===== src/rtl/yuv422_fb_reader.sv =====
// ---------------------------------------------------------------------------
// yuv422_fb_reader
//
// Read-side scan engine for the YUV422 framebuffer. A frame-start pulse makes
// the block walk the framebuffer BRAM read port from word 0 to word
// N_WORDS-1. It absorbs the BRAM's one-cycle read latency and unpacks every
// 32-bit word into two pixels on a valid/ready stream:
//   word[7:0] = Y0, word[15:8] = U, word[23:16] = Y1, word[31:24] = V
//   even pixel -> (Y0, U), odd pixel -> (Y1, V)
// A two-entry word buffer holds both the words already captured and the one
// read still in flight, so backpressure never loses data and a steady
// ready stream runs at one pixel per clock.
//
// Parameters
//   H_PIXELS  active pixels per line (even)
//   V_LINES   active lines per frame
//   DW        framebuffer word width (32, two pixels per word)
//
// Ports
//   clk_i        clock, shared with the framebuffer BRAM
//   rst_ni       synchronous active-low reset
//   start_i      frame-start pulse, only looked at while idle
//   rd_addr_o    registered BRAM read address
//   rd_d_i       BRAM read data, valid one cycle after the address
//   pix_valid_o  pixel valid
//   pix_ready_i  pixel accepted when high together with valid
//   pix_y_o      luma
//   pix_c_o      chroma (U on even pixels, V on odd pixels)
//   pix_sof_o    first pixel of a frame
//   pix_eol_o    last pixel of a line
//   busy_o       frame scan in progress
//   done_o       one-cycle pulse after the last pixel of a frame is accepted
//
// Build option
//   FB_READER_LOOP_EN  when defined, the engine restarts at word 0 right after
//                      the last pixel, so frames stream continuously after a
//                      single start pulse. Otherwise it returns to idle.
// ---------------------------------------------------------------------------
module yuv422_fb_reader #(
  parameter int H_PIXELS = 640,
  parameter int V_LINES  = 480,
  parameter int DW       = 32,
  localparam int N_WORDS = H_PIXELS * V_LINES / 2,
  localparam int AW      = (N_WORDS > 1) ? $clog2(N_WORDS) : 1
) (
  input  logic          clk_i,
  input  logic          rst_ni,
  input  logic          start_i,
  output logic [AW-1:0] rd_addr_o,
  input  logic [DW-1:0] rd_d_i,
  output logic          pix_valid_o,
  input  logic          pix_ready_i,
  output logic [7:0]    pix_y_o,
  output logic [7:0]    pix_c_o,
  output logic          pix_sof_o,
  output logic          pix_eol_o,
  output logic          busy_o,
  output logic          done_o
);

  // Issue counter is one bit wider than the address so it can hold N_WORDS.
  localparam int CW = AW + 1;
  localparam int XW = (H_PIXELS > 1) ? $clog2(H_PIXELS) : 1;

  localparam logic [CW-1:0] N_WORDS_C = CW'(N_WORDS);
  localparam logic [AW-1:0] LAST_ADDR = AW'(N_WORDS - 1);
  localparam logic [XW-1:0] X_LAST    = XW'(H_PIXELS - 1);

  typedef enum logic [1:0] {
    IDLE  = 2'd0,
    RUN   = 2'd1,
    DRAIN = 2'd2
  } state_t;

  state_t state_q, state_d;

  logic [AW-1:0] rd_addr_q;
  logic [CW-1:0] issued_q;
  logic          in_flight_q;

  logic [DW-1:0] buf_q [2];
  logic          wr_ptr_q;
  logic          rd_ptr_q;
  logic [1:0]    occ_q;
  logic          half_q;

  logic [XW-1:0] x_q;
  logic          first_q;
  logic          done_q;

  logic          issue;
  logic          frame_clear;
  logic          handshake;
  logic          push;
  logic          pop;
  logic          last_accept;
  logic [1:0]    occ_sum;
  logic [DW-1:0] head;

  assign handshake = pix_valid_o && pix_ready_i;
  assign push      = in_flight_q;
  assign pop       = handshake && half_q;
  assign occ_sum   = occ_q + {1'b0, in_flight_q};
  assign head      = buf_q[rd_ptr_q];

  // Once every word has been issued, a single buffered word with nothing in
  // flight can only be the last word of the frame, so popping its odd half
  // is the last pixel.
  assign last_accept = (state_q == DRAIN) && pop && (occ_q == 2'd1) && !in_flight_q;

  always_ff @(posedge clk_i) begin
    if (!rst_ni) begin
      state_q <= IDLE;
    end else begin
      state_q <= state_d;
    end
  end

  always_comb begin
    state_d     = state_q;
    issue       = 1'b0;
    frame_clear = 1'b0;
    case (state_q)
      IDLE: begin
        frame_clear = 1'b1;
        if (start_i) begin
          state_d = RUN;
        end
      end
      RUN: begin
        // Only issue when the buffer has room for the word this read returns.
        issue = (occ_sum < 2'd2) && (issued_q < N_WORDS_C);
        if (issued_q == N_WORDS_C) begin
          state_d = DRAIN;
        end
      end
      DRAIN: begin
        if (last_accept) begin
`ifdef FB_READER_LOOP_EN
          state_d     = RUN;
          frame_clear = 1'b1;
`else
          state_d     = IDLE;
`endif
        end
      end
      default: begin
        state_d = IDLE;
      end
    endcase
  end

  // The address register already shows the word being read in an issuing
  // cycle; the BRAM latches it at the next edge, and the register then moves
  // on. It stops at the last word instead of wrapping.
  always_ff @(posedge clk_i) begin
    if (!rst_ni) begin
      rd_addr_q <= '0;
      issued_q  <= '0;
      x_q       <= '0;
      first_q   <= 1'b1;
    end else if (frame_clear) begin
      rd_addr_q <= '0;
      issued_q  <= '0;
      x_q       <= '0;
      first_q   <= 1'b1;
    end else begin
      if (issue) begin
        issued_q <= issued_q + 1'b1;
        if (rd_addr_q != LAST_ADDR) begin
          rd_addr_q <= rd_addr_q + 1'b1;
        end
      end
      if (handshake) begin
        x_q     <= (x_q == X_LAST) ? '0 : x_q + 1'b1;
        first_q <= 1'b0;
      end
    end
  end

  // Buffer control. Clearing in_flight on reset or idle throws away any read
  // data still coming back from the BRAM.
  always_ff @(posedge clk_i) begin
    if (!rst_ni || (state_q == IDLE)) begin
      in_flight_q <= 1'b0;
      wr_ptr_q    <= 1'b0;
      rd_ptr_q    <= 1'b0;
      occ_q       <= 2'd0;
      half_q      <= 1'b0;
    end else begin
      in_flight_q <= issue;
      if (push) begin
        wr_ptr_q <= ~wr_ptr_q;
      end
      if (handshake) begin
        half_q <= ~half_q;
      end
      if (pop) begin
        rd_ptr_q <= ~rd_ptr_q;
      end
      case ({push, pop})
        2'b10:   occ_q <= occ_q + 2'd1;
        2'b01:   occ_q <= occ_q - 2'd1;
        default: occ_q <= occ_q;
      endcase
    end
  end

  // Word storage needs no reset: outputs are masked while the buffer is empty.
  always_ff @(posedge clk_i) begin
    if (push) begin
      buf_q[wr_ptr_q] <= rd_d_i;
    end
  end

  always_ff @(posedge clk_i) begin
    if (!rst_ni) begin
      done_q <= 1'b0;
    end else begin
      done_q <= last_accept;
    end
  end

  assign rd_addr_o   = rd_addr_q;
  assign pix_valid_o = (occ_q != 2'd0);
  assign pix_y_o     = !pix_valid_o ? 8'h00 : (half_q ? head[23:16] : head[7:0]);
  assign pix_c_o     = !pix_valid_o ? 8'h00 : (half_q ? head[31:24] : head[15:8]);
  assign pix_sof_o   = pix_valid_o && first_q;
  assign pix_eol_o   = pix_valid_o && (x_q == X_LAST);
  assign busy_o      = (state_q != IDLE);
  assign done_o      = done_q;

endmodule


===== config.mk =====
export PLATFORM = asap7
export DESIGN_NAME = yuv422_fb_reader
export DESIGN_NICKNAME = d
export VERILOG_FILES = /design/src/rtl/yuv422_fb_reader.sv
export SDC_FILE = /design/constraint.sdc
export NUM_CORES = 1
export LEC_CHECK = 0
export CORE_MARGIN = 2.5
export CORE_UTILIZATION = 50
export CORNER = TC
export CTS_BUF_LIST = BUFx16f_ASAP7_75t_R
export DETAILED_ROUTE_END_ITERATION = 12
export DONT_BUFFER_PORTS = 1
export PLACE_DENSITY = 0.68
export SETUP_SLACK_MARGIN = 5.0
export SYNTH_ARGS = -nofsm -noshare
export SYNTH_HDL_FRONTEND = slang
export SYNTH_SLANG_ARGS = --single-unit

===== constraint.sdc =====
# times in ps, capacitances in fF
create_clock -name clk_i -period 530 [get_ports clk_i]
set_clock_uncertainty 5 [all_clocks]
set_input_delay 26.5 -clock clk_i [delete_from_list [all_inputs] [get_ports clk_i]]
set_output_delay 26.5 -clock clk_i [all_outputs]
set_load 2 [all_outputs]

===== asap7_excerpts/config.mk =====
# Excerpt of asap7/config.mk
# The design's config.mk overrides what is set with ?=.
export DONT_USE_CELLS          = *x1p*_ASAP7* *xp*_ASAP7*
export DONT_USE_CELLS          += SDF* ICG*
export MIN_ROUTING_LAYER       ?= M2
export MIN_CLK_ROUTING_LAYER   ?= M4
export MAX_ROUTING_LAYER       ?= M7

===== asap7_excerpts/tech.lef =====
# Excerpt of asap7/lef/asap7_tech_1x_201209.lef
LAYER M2
  TYPE ROUTING ;
  DIRECTION HORIZONTAL ;
  WIDTH 0.018 ;
  PITCH 0.045 0.036 ;
END M2
LAYER M3
  TYPE ROUTING ;
  DIRECTION VERTICAL ;
  PITCH 0.036 ;
  WIDTH 0.018 ;
END M3
LAYER M4
  TYPE ROUTING ;
  DIRECTION HORIZONTAL ;
  PITCH 0.048 ;
  WIDTH 0.024 ;
END M4
LAYER M5
  TYPE ROUTING ;
  DIRECTION VERTICAL ;
  PITCH 0.048 ;
  WIDTH 0.024 ;
END M5
LAYER M6
  TYPE ROUTING ;
  DIRECTION HORIZONTAL ;
  PITCH 0.064 ;
  WIDTH 0.032 ;
END M6
LAYER M7
  TYPE ROUTING ;
  DIRECTION VERTICAL ;
  PITCH 0.064 ;
  WIDTH 0.032 ;
  TYPE ROUTING ;
  DIRECTION VERTICAL ;
END M7
# Excerpt of asap7/lef/asap7sc7p5t_28_R_1x_220121a.lef
SITE asap7sc7p5t
  CLASS CORE ;
  SIZE 0.054 BY 0.270 ;
END asap7sc7p5t

===== asap7_excerpts/setRC.tcl =====
# Excerpt of asap7/setRC.tcl
# kohm/um and fF/um, for estimates until the routed wires are extracted.
set_layer_rc -layer M2 -resistance 4.62311E-02 -capacitance 1.84542E-01
set_layer_rc -layer M3 -resistance 3.63251E-02 -capacitance 1.53955E-01
set_layer_rc -layer M4 -resistance 2.03083E-02 -capacitance 1.89434E-01
set_layer_rc -layer M5 -resistance 1.93005E-02 -capacitance 1.71593E-01
set_layer_rc -layer M6 -resistance 1.18619E-02 -capacitance 1.76146E-01
set_layer_rc -layer M7 -resistance 1.25311E-02 -capacitance 1.47030E-01
set_wire_rc -signal -resistance 3.23151E-02 -capacitance 1.73323E-01
set_wire_rc -clock -resistance 5.13971E-02 -capacitance 1.44549E-01

===== asap7_excerpts/cells.lib =====
/* Excerpt of the cell library that the flow read, with its values unchanged. Cells: for some kinds
   of gate, the type with the most total area after synthesis (run 1). Some cells of the worst setup
   path after synthesis (run 1) are included. Some of that path's arcs have their delay table, with
   only the index points near the path's slews and loads. The other tables are samples, cut to their
   first index points. Units and nominal conditions, the same in each file, are given once. Other
   cells, attributes and tables are omitted. */
/* asap7/lib/NLDM/asap7sc7p5t_AO_RVT_TT_nldm_211120.lib.gz */
library (asap7sc7p5t_AO_RVT_TT_nldm_211120) {
  delay_model : table_lookup;
  capacitive_load_unit (1,ff);
  leakage_power_unit : "1pW";
  time_unit : "1ps";
  voltage_unit : "1V";
  nom_temperature : 25;
  nom_voltage : 0.7;
  operating_conditions (PVT_0P7V_25C) {
    process : 1;
    temperature : 25;
    voltage : 0.7;
  }
  lu_table_template (delay_template_7x7_x1) {
    variable_1 : input_net_transition;
    variable_2 : total_output_net_capacitance;
  }
  cell (AO21x1_ASAP7_75t_R) {
    area : 0.08748;
    leakage_power () {
      value : 121.333;
    }
    pin (Y) {
      direction : output;
      function : "(A1 * A2) + (B)";
    }
    pin (A1) {
      direction : input;
      capacitance : 0.556025;
    }
    pin (A2) {
      direction : input;
      capacitance : 0.57002;
    }
    pin (B) {
      direction : input;
      capacitance : 0.570737;
    }
  }
  cell (AOI21x1_ASAP7_75t_R) {
    area : 0.11664;
    pin (Y) {
      direction : output;
      function : "(!A1 * !B) + (!A2 * !B)";
      timing () {
        related_pin : "A2";
        timing_sense : negative_unate;
        timing_type : combinational;
        cell_rise (delay_template_7x7_x1) {
          index_1 ("5, 10, 20");
          index_2 ("0.36, 0.72");
          values ( \
            "8.81627, 10.2534", \
            "10.205, 11.6247", \
            "12.4691, 14.1163" \
          );
        }
      }
    }
    pin (A1) {
      direction : input;
      capacitance : 1.11252;
    }
    pin (A2) {
      direction : input;
      capacitance : 0.963289;
    }
    pin (B) {
      direction : input;
      capacitance : 1.13437;
    }
  }
}
/* asap7/lib/NLDM/asap7sc7p5t_INVBUF_RVT_TT_nldm_220122.lib.gz */
library (asap7sc7p5t_INVBUF_RVT_TT_nldm_211120) {
  lu_table_template (delay_template_7x7_x1) {
    variable_1 : input_net_transition;
    variable_2 : total_output_net_capacitance;
  }
  cell (BUFx3_ASAP7_75t_R) {
    area : 0.08748;
    pin (Y) {
      direction : output;
      function : "A";
      timing () {
        related_pin : "A";
        timing_sense : positive_unate;
        timing_type : combinational;
        cell_fall (delay_template_7x7_x1) {
          index_1 ("10, 20");
          index_2 ("2.88, 5.76");
          values ( \
            "20.5664, 24.3236", \
            "24.2364, 27.9728" \
          );
        }
      }
    }
    pin (A) {
      direction : input;
      capacitance : 0.62959;
    }
  }
}
/* asap7/lib/NLDM/asap7sc7p5t_OA_RVT_TT_nldm_211120.lib.gz */
library (asap7sc7p5t_OA_RVT_TT_nldm_211120) {
  cell (OA211x2_ASAP7_75t_R) {
    area : 0.11664;
    leakage_power () {
      value : 158.446;
    }
    pin (Y) {
      direction : output;
      function : "(A1 * B * C) + (A2 * B * C)";
    }
    pin (A1) {
      direction : input;
      capacitance : 0.488092;
    }
    pin (A2) {
      direction : input;
      capacitance : 0.516908;
    }
    pin (B) {
      direction : input;
      capacitance : 0.393812;
    }
    pin (C) {
      direction : input;
      capacitance : 0.404454;
    }
  }
}
/* asap7/lib/NLDM/asap7sc7p5t_SEQ_RVT_TT_nldm_220123.lib */
library (asap7sc7p5t_SEQ_RVT_TT_nldm_220123) {
  lu_table_template (delay_template_7x7) {
    variable_1 : input_net_transition;
    variable_2 : total_output_net_capacitance;
  }
  power_lut_template (passive_power_template_7x1) {
    variable_1 : input_transition_time;
  }
  cell (DFFHQNx1_ASAP7_75t_R) {
    area : 0.2916;
    leakage_power () {
      value : 229.737;
    }
    pin (QN) {
      direction : output;
      function : "IQN";
      timing () {
        related_pin : "CLK";
        timing_sense : non_unate;
        timing_type : rising_edge;
        cell_fall (delay_template_7x7) {
          index_1 ("5, 10, 20");
          index_2 ("1.44, 2.88, 5.76");
          values ( \
            "50.6291, 58.9449, 71.3712", \
            "52.3665, 60.6831, 73.1098", \
            "55.6394, 63.9543, 76.3841" \
          );
        }
      }
    }
    pin (CLK) {
      direction : input;
      capacitance : 0.474736;
      internal_power () {
        when : "(!D * !QN)";
        fall_power (passive_power_template_7x1) {
          index_1 ("5, 10, 20");
          values ( \
            "0.573837, 0.570405, 0.564506" \
          );
        }
      }
    }
    pin (D) {
      direction : input;
      capacitance : 0.558822;
    }
    ff (IQN,IQNN) {
      clocked_on : "CLK";
      next_state : "!D";
    }
  }
}
/* asap7/lib/NLDM/asap7sc7p5t_SIMPLE_RVT_TT_nldm_211120.lib.gz */
library (asap7sc7p5t_SIMPLE_RVT_TT_nldm_211120) {
  lu_table_template (delay_template_7x7_x1) {
    variable_1 : input_net_transition;
    variable_2 : total_output_net_capacitance;
  }
  cell (NAND2x1_ASAP7_75t_R) {
    area : 0.08748;
    leakage_power () {
      value : 91.2355;
    }
    pin (Y) {
      direction : output;
      function : "(!A) + (!B)";
    }
    pin (A) {
      direction : input;
      capacitance : 0.990183;
    }
    pin (B) {
      direction : input;
      capacitance : 0.990331;
    }
  }
  cell (NOR2x1_ASAP7_75t_R) {
    area : 0.08748;
    leakage_power () {
      value : 82.0628;
    }
    pin (Y) {
      direction : output;
      function : "(!A * !B)";
    }
    pin (A) {
      direction : input;
      capacitance : 1.00136;
    }
    pin (B) {
      direction : input;
      capacitance : 1.01718;
    }
  }
  cell (OR4x1_ASAP7_75t_R) {
    area : 0.10206;
    pin (Y) {
      direction : output;
      function : "(A) + (B) + (C) + (D)";
      timing () {
        related_pin : "C";
        timing_sense : positive_unate;
        timing_type : combinational;
        cell_fall (delay_template_7x7_x1) {
          index_1 ("20, 40");
          index_2 ("0.72, 1.44");
          values ( \
            "39.0437, 43.1296", \
            "42.902, 46.9748" \
          );
        }
      }
      timing () {
        related_pin : "D";
        timing_sense : positive_unate;
        timing_type : combinational;
        cell_fall (delay_template_7x7_x1) {
          index_1 ("20, 40, 80");
          index_2 ("0.72, 1.44");
          values ( \
            "39.549, 43.6281", \
            "42.9612, 47.0284", \
            "47.8582, 52.0525" \
          );
        }
      }
    }
    pin (A) {
      direction : input;
      capacitance : 0.596175;
    }
    pin (B) {
      direction : input;
      capacitance : 0.551855;
    }
    pin (C) {
      direction : input;
      capacitance : 0.547777;
    }
    pin (D) {
      direction : input;
      capacitance : 0.567232;
    }
  }
  cell (OR5x1_ASAP7_75t_R) {
    area : 0.11664;
    pin (Y) {
      direction : output;
      function : "(A) + (B) + (C) + (D) + (E)";
      timing () {
        related_pin : "E";
        timing_sense : positive_unate;
        timing_type : combinational;
        cell_fall (delay_template_7x7_x1) {
          index_1 ("20, 40");
          index_2 ("2.88, 5.76");
          values ( \
            "60.2208, 72.0801", \
            "63.4548, 75.3126" \
          );
        }
      }
    }
    pin (A) {
      direction : input;
      capacitance : 0.516661;
    }
    pin (B) {
      direction : input;
      capacitance : 0.469667;
    }
    pin (C) {
      direction : input;
      capacitance : 0.468006;
    }
    pin (D) {
      direction : input;
      capacitance : 0.468636;
    }
    pin (E) {
      direction : input;
      capacitance : 0.505944;
    }
  }
}

Use of the excerpt's cells after synthesis (run 1)
Instances and area
  DFFHQNx1: count 122, area 35.575 µm²
  AO21x1: count 87, area 7.611 µm²
  NOR2x1: count 84, area 7.348 µm²
  OA211x2: count 37, area 4.316 µm²
  NAND2x1: count 39, area 3.412 µm²
  OR4x1: count 16, area 1.633 µm²
  AOI21x1: count 8, area 0.933 µm²
  OR5x1: count 4, area 0.467 µm²
  BUFx3: count 4, area 0.350 µm²
  other types (17): count 266, area 22.832 µm²
  total: count 667, area 84.477 µm²

Slew, load and delay along the worst setup path after synthesis (run 1)
Ideal clock, no wire load.
Start of the path
  path type: register to register
  clock arrival at the launching flip-flop: 0.0 ps
Arcs
  DFFHQNx1: arc CLK to QN, edge in and out rise to fall, input slew 0.0 ps, fanout 4, load 3.30 fF, cell delay 59.0 ps
  OR5x1: arc E to Y, edge in and out fall to fall, input slew 37.6 ps, fanout 6, load 3.29 fF, cell delay 64.7 ps
  OR4x1: arc C to Y, edge in and out fall to fall, input slew 34.3 ps, fanout 1, load 0.63 fF, cell delay 41.3 ps
  BUFx3: arc A to Y, edge in and out fall to fall, input slew 13.6 ps, fanout 8, load 5.26 fF, cell delay 25.0 ps
  OR3x1: arc B to Y, edge in and out fall to fall, input slew 16.4 ps, fanout 3, load 2.07 fF, cell delay 36.3 ps
  OR4x1: arc D to Y, edge in and out fall to fall, input slew 21.2 ps, fanout 1, load 0.96 fF, cell delay 41.1 ps
  AOI21x1: arc A2 to Y, edge in and out fall to rise, input slew 16.0 ps, fanout 1, load 0.56 fF, cell delay 12.4 ps
At the end point
  arrival time: 279.9 ps
  required time: 503.5 ps
  slack: 223.6 ps

==> results of run 1 <==
## timing repair
action	in CTS	in global routing
resized for setup	0	0
endpoints found under the hold margin	78	1
hold buffers	109	1
## stage by stage
step	setup slack (ps)	hold slack, ps	util	total power [mW]
after floorplan	224	29.7	-	0.389
after global placement	169	30.0	0.515	0.392
after detailed placement	164	30.1	0.515	0.393
after CTS	137	0.0805	0.612	0.828
after global routing	121	0.404	0.612	0.844
final	135	1.40	0.612	0.826
## registers in the layout, indices dropped and copies added, names as in the netlist, named ones only
| register | count |
|---|---|
| buf_q | 64 |
| first_q | 1 |
| issued_q | 19 |
| wr_ptr_q | 1 |
| rd_ptr_q | 1 |
| x_q | 10 |
| state_q | 2 |
| rd_addr_o | 18 |
| occ_q | 2 |
| half_q | 1 |
| done_o | 1 |
| in_flight_q | 1 |
## kinds of logic (layout without fill, tap and decap cells)
group                     count (synthesis)  count (layout)  synth area share
xor gates and xnor gates                 11              11            0.0209
buffers and inverters                   114             220            0.0735
AOI/OAI and AO/OA                       171             171             0.215
DFF                                     122             122             0.421
and+or+nand+nor                         249             249             0.269
## final cells by class
type | count | area, um^2
clock buffer | 20 | 6.42
clock inverter | 12 | 1.59
tap | 94 | 2.74
fill | 801 | 63.8
multi-input combinational | 431 | 42.7
inverter | 74 | 3.24
timing repair buffer | 114 | 8.43
sequential | 122 | 35.6
## power groups by stage
stage               logic [mW]  clock network [mW]  registers [mW]
floorplan               0.0606                   0           0.329
global placement        0.0626                   0           0.329
detailed placement      0.0635                   0           0.330
CTS                     0.0849               0.419           0.323
global route            0.0900               0.430           0.324
finish                  0.0860               0.417           0.323
## how the worst max path moves through the flow
stage                    end         from  depth (start not counted)  slack [ps]
3_3_place_gp   rd_addr_o[13]  in_flight_q                          5         169
3_5_place_dp   rd_addr_o[14]  in_flight_q                          5         164
5_1_grt           pix_y_o[3]       half_q                          3         121
2_1_floorplan   issued_q[17]  issued_q[4]                          6         224
6_report          pix_c_o[1]       half_q                          3         135
4_1_cts           pix_y_o[3]       half_q                          3         137
## cell usage after synthesis, drive strengths merged (11+ instances only)
cell type and n:
OA21 18, OR3 31, DFFHQN 122, BUF 40
NAND2 39, AND5 13, OA211 37, AO21 87
OR4 16, OAI21 11, INV 74, NOR2 84
AND3 29, AND2 19
## critical path: cells and delay by family, from the launching register on
family          cells  cell delay [ps]
buf+inv             1               88
compound gates      2              105
flops               1              106
## per-layer routing
metal,track usage,up-vias,share of wire
M7,0,-,0
M6,0,0,0
M5,0.0242,0,0.047
M4,0.0273,85,0.091
M3,0.129,310,0.48
M2,0.141,3297,0.38
M1,-,2465,-
## placed cells by master (no fill, tap or decap), types with 8 or more instances in the layout
cell / synthesis / final
AND3x1: 29 / 29
AO21x1: 87 / 87
NAND2x1: 39 / 39
AND5x1: 13 / 13
OR3x1: 31 / 31
OR4x1: 16 / 16
INVx1: 74 / 74
OA211x2: 37 / 37
DFFHQNx1: 122 / 121
AND2x2: 19 / 19
BUFx2: 36 / 110
OAI21x1: 11 / 11
NOR2x1: 84 / 84
OA21x2: 18 / 18
BUFx16f: 0 / 20
AOI21x1: 8 / 8
==> flow_summary.ini, run 1 <==
[status]
status = finished clean

[worst_setup_path]
r2r_setup_slack_ps = 157
r2r-end = rd_addr_o[14]
start_kind = flip-flop
critical_path_class = reg -> out
critPathArrivalTime_ps = 363
cp.required_ps = 499
cp_max_fo = 19
cpMaxStageDelayCell = DFFHQNx1
critPathMaxStageDelay_ps = 106
cp_cell_sequence = INVx1 > OA211x2 > OA21x2
rr_worst_depth = 5
timing.rr.start = in_flight_q
critPathCaptureType = output port

[yosys]
syn_nets = 703
synth-main-ff-cell = DFFHQNx1
synth_area_um2 = 84.5
synth_top_area_frac = 0.421
synth-seq-cells = 122
syn_inst = 667
ys_top_cells_by_area = DFFHQNx1, AO21x1, NOR2x1
synth_top_area_cell = DFFHQNx1
synth-warning-count = 1
async_reset_ff_frac = 0
ys_seq_area_frac = 0.421
avgSynthCellArea_um2 = 0.127
synth_cell_type_count = 26

[timing]
maxSlewHeadroom = 0.250
fin_crit_sh = 0.745
fin_crit_ps = 395
worst_pin_slew_ps = 240
setup_violations = 0
max_freq_mhz = 2530
rsz0062_at_grt = false
setup_tns_ps = 0
slew_viol_final = 0
hold_viol = 0

[drt]
drt_first_pass_iters = 4
drt_first_iter_violations = 137
drc = 0
wirelength_mm = 1.78
routedWlPerCell_um = 2.06
wl_m4_um = 163
route.antenna.remaining_nets = 0
drt-m2-wl_um = 686
avgViaCountPerCell = 7.10
wl_m3_um = 848
dr_total_vias = 6157

[global_routing]
grt_max_degree = 66
first_global_vias = 5714
grt_pass1_wl_mm = 2.78
grt-ovfl-total = 0
grt_usage = 0.0660

[placed_design]
dp_cells = 725
dpl_cell_area_um2 = 84.7
place_congestion = 0.561
hpwl_mm = 1.15
numPortBuffers = 0

[min_path]
min_from = rst_ni
worst_hold_path.num_cells = 2
hp-class = in -> reg
worstHoldEndpoint = state_q[1]

[floorplanning]
core_area_um2 = 164
ioPinCount = 75
rows = 47
die_x_um = 18.0
initial_core_util = 0.514
die-area_um2 = 324
die_h_um = 18.0

[clock_network]
h-tree-depth = 4
clock-root-buffer = BUFx16f
cts_made_buffers = 17
cts.sinks = 122
clock_path_buffers = 2
clk_latency_ps = 62
clk_pin_slew_ps = 12
tritoncts = done
cts_setup_buffers = 0

[pwr]
p_comb_frac = 0.104
p_seq_frac = 0.391
swShare = 0.238
pwr_density_cell_mw_per_mm2 = 8200
pwr-share-clk = 0.505
irDropWorstVdd_v = 0.00333
internal_power_uw = 629
static-leakage-power_nw = 94.0
power.switching_uw = 197

[final_layout]
final_area_um2 = 101
instances_no_fill = 867
layout-drive-gt1-share = 0.317
area_growth_pct = 19.2
antennaDiodeCount = 0
nets = 796

[flow_run]
drv_cap = 0
No activity file was read; power rests on OpenSTA's default activity.
==> run 2: changes to the inputs <==
- ABC_AREA: unset -> 1
- PLACE_DENSITY: 0.68 -> 0.7
- clock period: 530 -> 315 ps (I/O delays scaled with it)
==> flow_summary.ini, run 2 <==
[worst_setup_path]
start_kind = flip-flop
crit_path_frequent_cell = NOR2x1
path_buf_inv = 2
critPathTopFamily = simple AND/OR/NAND/NOR gates
critPathArrivalTime_ps = 334
cpMaxStageDelayCell = DFFHQNx1
cp_cell_sequence = NOR2x1 > INVx1 > OAI21x1 > NOR2x1 > NAND2x2 > NOR2x2 > BUFx3 > XOR2x2 > NOR2x1
cp.required_ps = 353
critPathCaptureType = flip-flop
cp_max_fo = 10
critPathMaxStageDelay_ps = 62
critical_path_class = reg -> reg

[pwr]
power_mw = 1.58
pwr_density_cell_mw_per_mm2 = 13900
static-leakage-power_nw = 105
irDropWorstVdd_v = 0.00580

[clock_network]
cts_made_buffers = 17
clk_latency_ps = 59
clock-root-buffer = BUFx16f
h-tree-depth = 4
tritoncts = done
ctsResizeCount = 0
clock_path_buffers = 2
clk_pin_slew_ps = 11
cts_setup_buffers = 0
cts.sinks = 122

[floorplanning]
rows = 50
die_x_um = 18.7
initial_core_util = 0.509
die-area_um2 = 350
core_area_um2 = 184
ioPinCount = 75
die_h_um = 18.7

[yosys]
synth_top_area_frac = 0.379
ys_seq_area_frac = 0.379
yosysMostFrequentCell = DFFHQNx1
synth_area_um2 = 94.0
syn_inst = 739
ys_top_cells_by_area = DFFHQNx1, AO21x1, NAND2x1
async_reset_ff_frac = 0
avgSynthCellArea_um2 = 0.127
netlist_top_cells_count = DFFHQNx1, AO21x1, NAND2x1, NOR2x1, INVx1
synth-warning-count = 1
synth-main-ff-cell = DFFHQNx1
synth_cell_type_count = 29
synth_top_area_cell = DFFHQNx1
synth-seq-cells = 122
syn_nets = 775

[global_routing]
grt_max_degree = 66
grt_pass1_wl_mm = 3.17
first_global_vias = 6597
grt-ovfl-total = 0
grt_usage = 0.0700

[drt]
wirelength_mm = 1.98
dr_total_vias = 6579
drt_first_iter_violations = 99
drc = 0
drt_first_pass_iters = 4
avgViaCountPerCell = 6.59
routedWlPerCell_um = 1.98
route.antenna.remaining_nets = 0

[timing]
worst_slack_ps = 19.1
hold_ws_ps = 2.52
maxSlewHeadroom = 0.607
setup_tns_ps = 0
setup_violations = 0
max_freq_mhz = 3380
hold_viol = 0
slew_viol_final = 0
worst_pin_slew_ps = 126
rsz0062_at_grt = false
fin_crit_ps = 296
fin_crit_sh = 0.939

[final_layout]
layout-drive-gt1-share = 0.339
antennaDiodeCount = 0
fillerInstances = 912
largest_reg_flops = 64
nets = 921
layout_common_cells = BUFx2, DFFHQNx1, AO21x1, NAND2x1, NOR2x1
instances_no_fill = 998
regMostFlops = buf_q
layout_commonest_cell = BUFx2
area_growth_pct = 20.3

[placed_design]
dp_cells = 829
post-place-ws_ps = 18.8
hpwl_mm = 1.34
place_congestion = 0.543
numPortBuffers = 0

[flow_run]
drv_cap = 0

[status]
status = finished clean

[min_path]
hp-class = in -> reg
## run 2: cell types whose count changed after synthesis, sizes merged, moves of 18 or more
| cell | delta |
|---|---|
| OA21 | +25 |
| AOI21 | +42 |
| AO21 | +18 |
| OR3 | -25 |
| NAND2 | +66 |
| OA211 | -37 |
## run 2: area by class of cell
class / count / area (um^2) / share of cell area
sequential: 122 / 35.6 / 0.315
inverter: 75 / 3.59 / 0.0317
timing repair buffer: 164 / 12.6 / 0.112
tap: 100 / 2.92 / 0.0258
clock buffer: 19 / 6.09 / 0.0539
multi-input combinational: 505 / 51.4 / 0.454
clock inverter: 13 / 0.889 / 0.00787
## run 2: through the flow
| step | utilization | instance area (um^2) |
|---|---|---|
| 4_1_cts | 0.613 | 113 |
| 2_1_floorplan | - | 94.0 |
| 6_report | 0.613 | 113 |
| 5_1_grt | 0.613 | 113 |
| 3_5_place_dp | 0.521 | 96.1 |
| 3_3_place_gp | 0.521 | 96.1 |
## run 2: worst paths after layout
kind                        to  cells past startpoint  slack (ps)    startpoint
setup / recovery  rd_addr_o[0]                      9          19  issued_q[11]
hold / removal      state_q[1]                      4           3        rst_ni
setup reg to reg  rd_addr_o[0]                      9          19  issued_q[11]
hold reg to reg   issued_q[17]                      1          49  issued_q[17]
## run 2: worst reg2reg max path: cells and delay by family, from the launching register on
kind / cells / stage delay [ps]
XOR/XNOR: 1 / 38
flip-flops: 1 / 62
AO/OA/AOI/OAI: 1 / 22
buffers and inverters: 2 / 57
AND/OR/NAND/NOR: 5 / 97
## run 2: repair_timing
item | in CTS | in global routing
endpoints found under the setup margin | 0 | 0
hold endpoints to repair | 77 | 0
hold buffers | 137 | 0
## run 2: metal layers
metal | track usage | wire [um] | vias up
M1 | - | - | 2702
M2 | 0.127 | 671 | 3521
M3 | 0.152 | 1010 | 291
M4 | 0.0392 | 223 | 65
M5 | 0.0218 | 72 | 0
M6 | 0 | 0 | 0
M7 | 0 | 0 | -
## run 2: cells by family after synthesis
kind of cell | share of synthesized area
DFF | 0.379
xor gates and xnor gates | 0.0256
buffers and inverters | 0.0746
and+or+nand+nor | 0.289
AOI/OAI and AO/OA | 0.232
## run 2: where the power goes
part	internal, mW	leakage (nW)	switching, mW
logic	0.164	67.4	0.122
registers	0.589	27.0	0.0485
clock network	0.424	10.6	0.229
==> run 3: changes to the inputs <==
- CTS_BUF_LIST: BUFx16f_ASAP7_75t_R -> BUFx4_ASAP7_75t_R BUFx8_ASAP7_75t_R
==> flow_summary.ini, run 3 (synthesis gave the netlist of run 2 again) <==
[timing]
setup_violations = 0
rsz0062_at_grt = false
slew_viol_final = 0
max_freq_mhz = 3370
worst_slack_ps = 18.0
maxSlewHeadroom = 0.601
fin_crit_sh = 0.943
worst_pin_slew_ps = 128
fin_crit_ps = 297
hold_viol = 0
setup_tns_ps = 0
hold_ws_ps = 6.06

[final_layout]
layout_common_cells = BUFx2, DFFHQNx1, AO21x1, NAND2x1, NOR2x1
nets = 962
regMostFlops = buf_q
layout_commonest_cell = BUFx2
area_growth_pct = 20.8
layout-drive-gt1-share = 0.372
largest_reg_flops = 64
fillerInstances = 912
post-route-util = 0.615
multi_input_area_um2 = 51.4
antennaDiodeCount = 0
seqCellArea_um2 = 35.6

[floorplanning]
ioPinCount = 75
die-area_um2 = 350
core_area_um2 = 184
initial_core_util = 0.509
die_h_um = 18.7
rows = 50
die_x_um = 18.7

[worst_setup_path]
cp.required_ps = 294
cp_max_fo = 32
critPathCaptureType = output port
critical_path_class = reg -> out
start_kind = flip-flop
critPathArrivalTime_ps = 276

[drt]
routedWlPerCell_um = 1.90
dr_total_vias = 6713
drc = 0
wirelength_mm = 1.97
avgViaCountPerCell = 6.46
drt_first_pass_iters = 4
drt_first_iter_violations = 146
route.antenna.remaining_nets = 0

[global_routing]
first_global_vias = 6711
grt_usage = 0.0696
grt_max_degree = 66
grt-ovfl-total = 0
grt_pass1_wl_mm = 3.17

[placed_design]
hpwl_mm = 1.34
numPortBuffers = 0
place_congestion = 0.543
post-place-ws_ps = 18.8

[clock_network]
clk_pin_slew_ps = 17
clock-root-buffer = BUFx4
cts_setup_buffers = 0
h-tree-depth = 4
clock_path_buffers = 2
tritoncts = done
cts.sinks = 122
clk_latency_ps = 78
cts_made_buffers = 17

[min_path]
hp-class = in -> reg

[status]
status = finished clean

[pwr]
static-leakage-power_nw = 103
irDropWorstVdd_v = 0.00432
pwr_density_cell_mw_per_mm2 = 12300

[flow_run]
drv_cap = 0
[run 3: cell types whose count changed in the layout (fill, tap and decap cells not counted), sizes merged]
cell	delta
BUF	+43
INV	-2
[run 3: worst max-delay path, cell delays in order, from the launching register on]
cell,delay [ps]
DFFHQNx1,58
BUFx3,51
AO21x1,33
AO21x1,30
AOI21x1,22
[run 3: final cells by class]
cell class,instances,area share
multi-input combinational,505,0.453
sequential,122,0.314
timing repair buffer,205,0.138
inverter,75,0.0317
clock buffer,21,0.0305
tap,100,0.0257
clock inverter,11,0.00758
[run 3: where the power goes]
group	total, mW	leakage, nW	switching (mW)	internal [mW]
Clock	0.410	5.60	0.188	0.222
Sequential	0.634	27.1	0.0485	0.585
Combinational	0.357	70.8	0.141	0.216
Total	1.40	103	0.378	1.02
[run 3: path summary, 6_finish.rpt]
kind	end	cells past startpoint	slack, ps	from
max reg2reg	rd_addr_o[0]	9	18	issued_q[11]
min reg2reg	issued_q[17]	1	49	issued_q[17]
max	pix_y_o[5]	4	18	flip-flop
min	buf_q[1][2]	5	6	rd_d_i[2]
[run 3: stage by stage]
| stage | power (mW) | std cells | instance area [um^2] |
|---|---|---|---|
| floorplan | 0.882 | 739 | 94.0 |
| global placement | 0.899 | 829 | 96.1 |
| detailed placement | 0.903 | 829 | 96.1 |
| CTS | 1.40 | 1035 | 113 |
| global route | 1.44 | 1039 | 113 |
| finish | 1.40 | 1039 | 113 |
[run 3: what timing repair did]
item / in CTS / in global routing
hold buffers: 174 / 4
pin swaps: 0 / 1
endpoints found under the hold margin: 93 / 5
gates resized for setup: 3 / 2
endpoints found under the setup margin: 17 / 13
[run 3: routing by layer]
metal / vias to the layer above / wire (um) / global-route usage
M7: - / 0 / 0
M6: 0 / 0 / 0
M5: 0 / 65 / 0.0196
M4: 64 / 212 / 0.0372
M3: 274 / 1020 / 0.153
M2: 3591 / 677 / 0.127
M1: 2784 / - / -
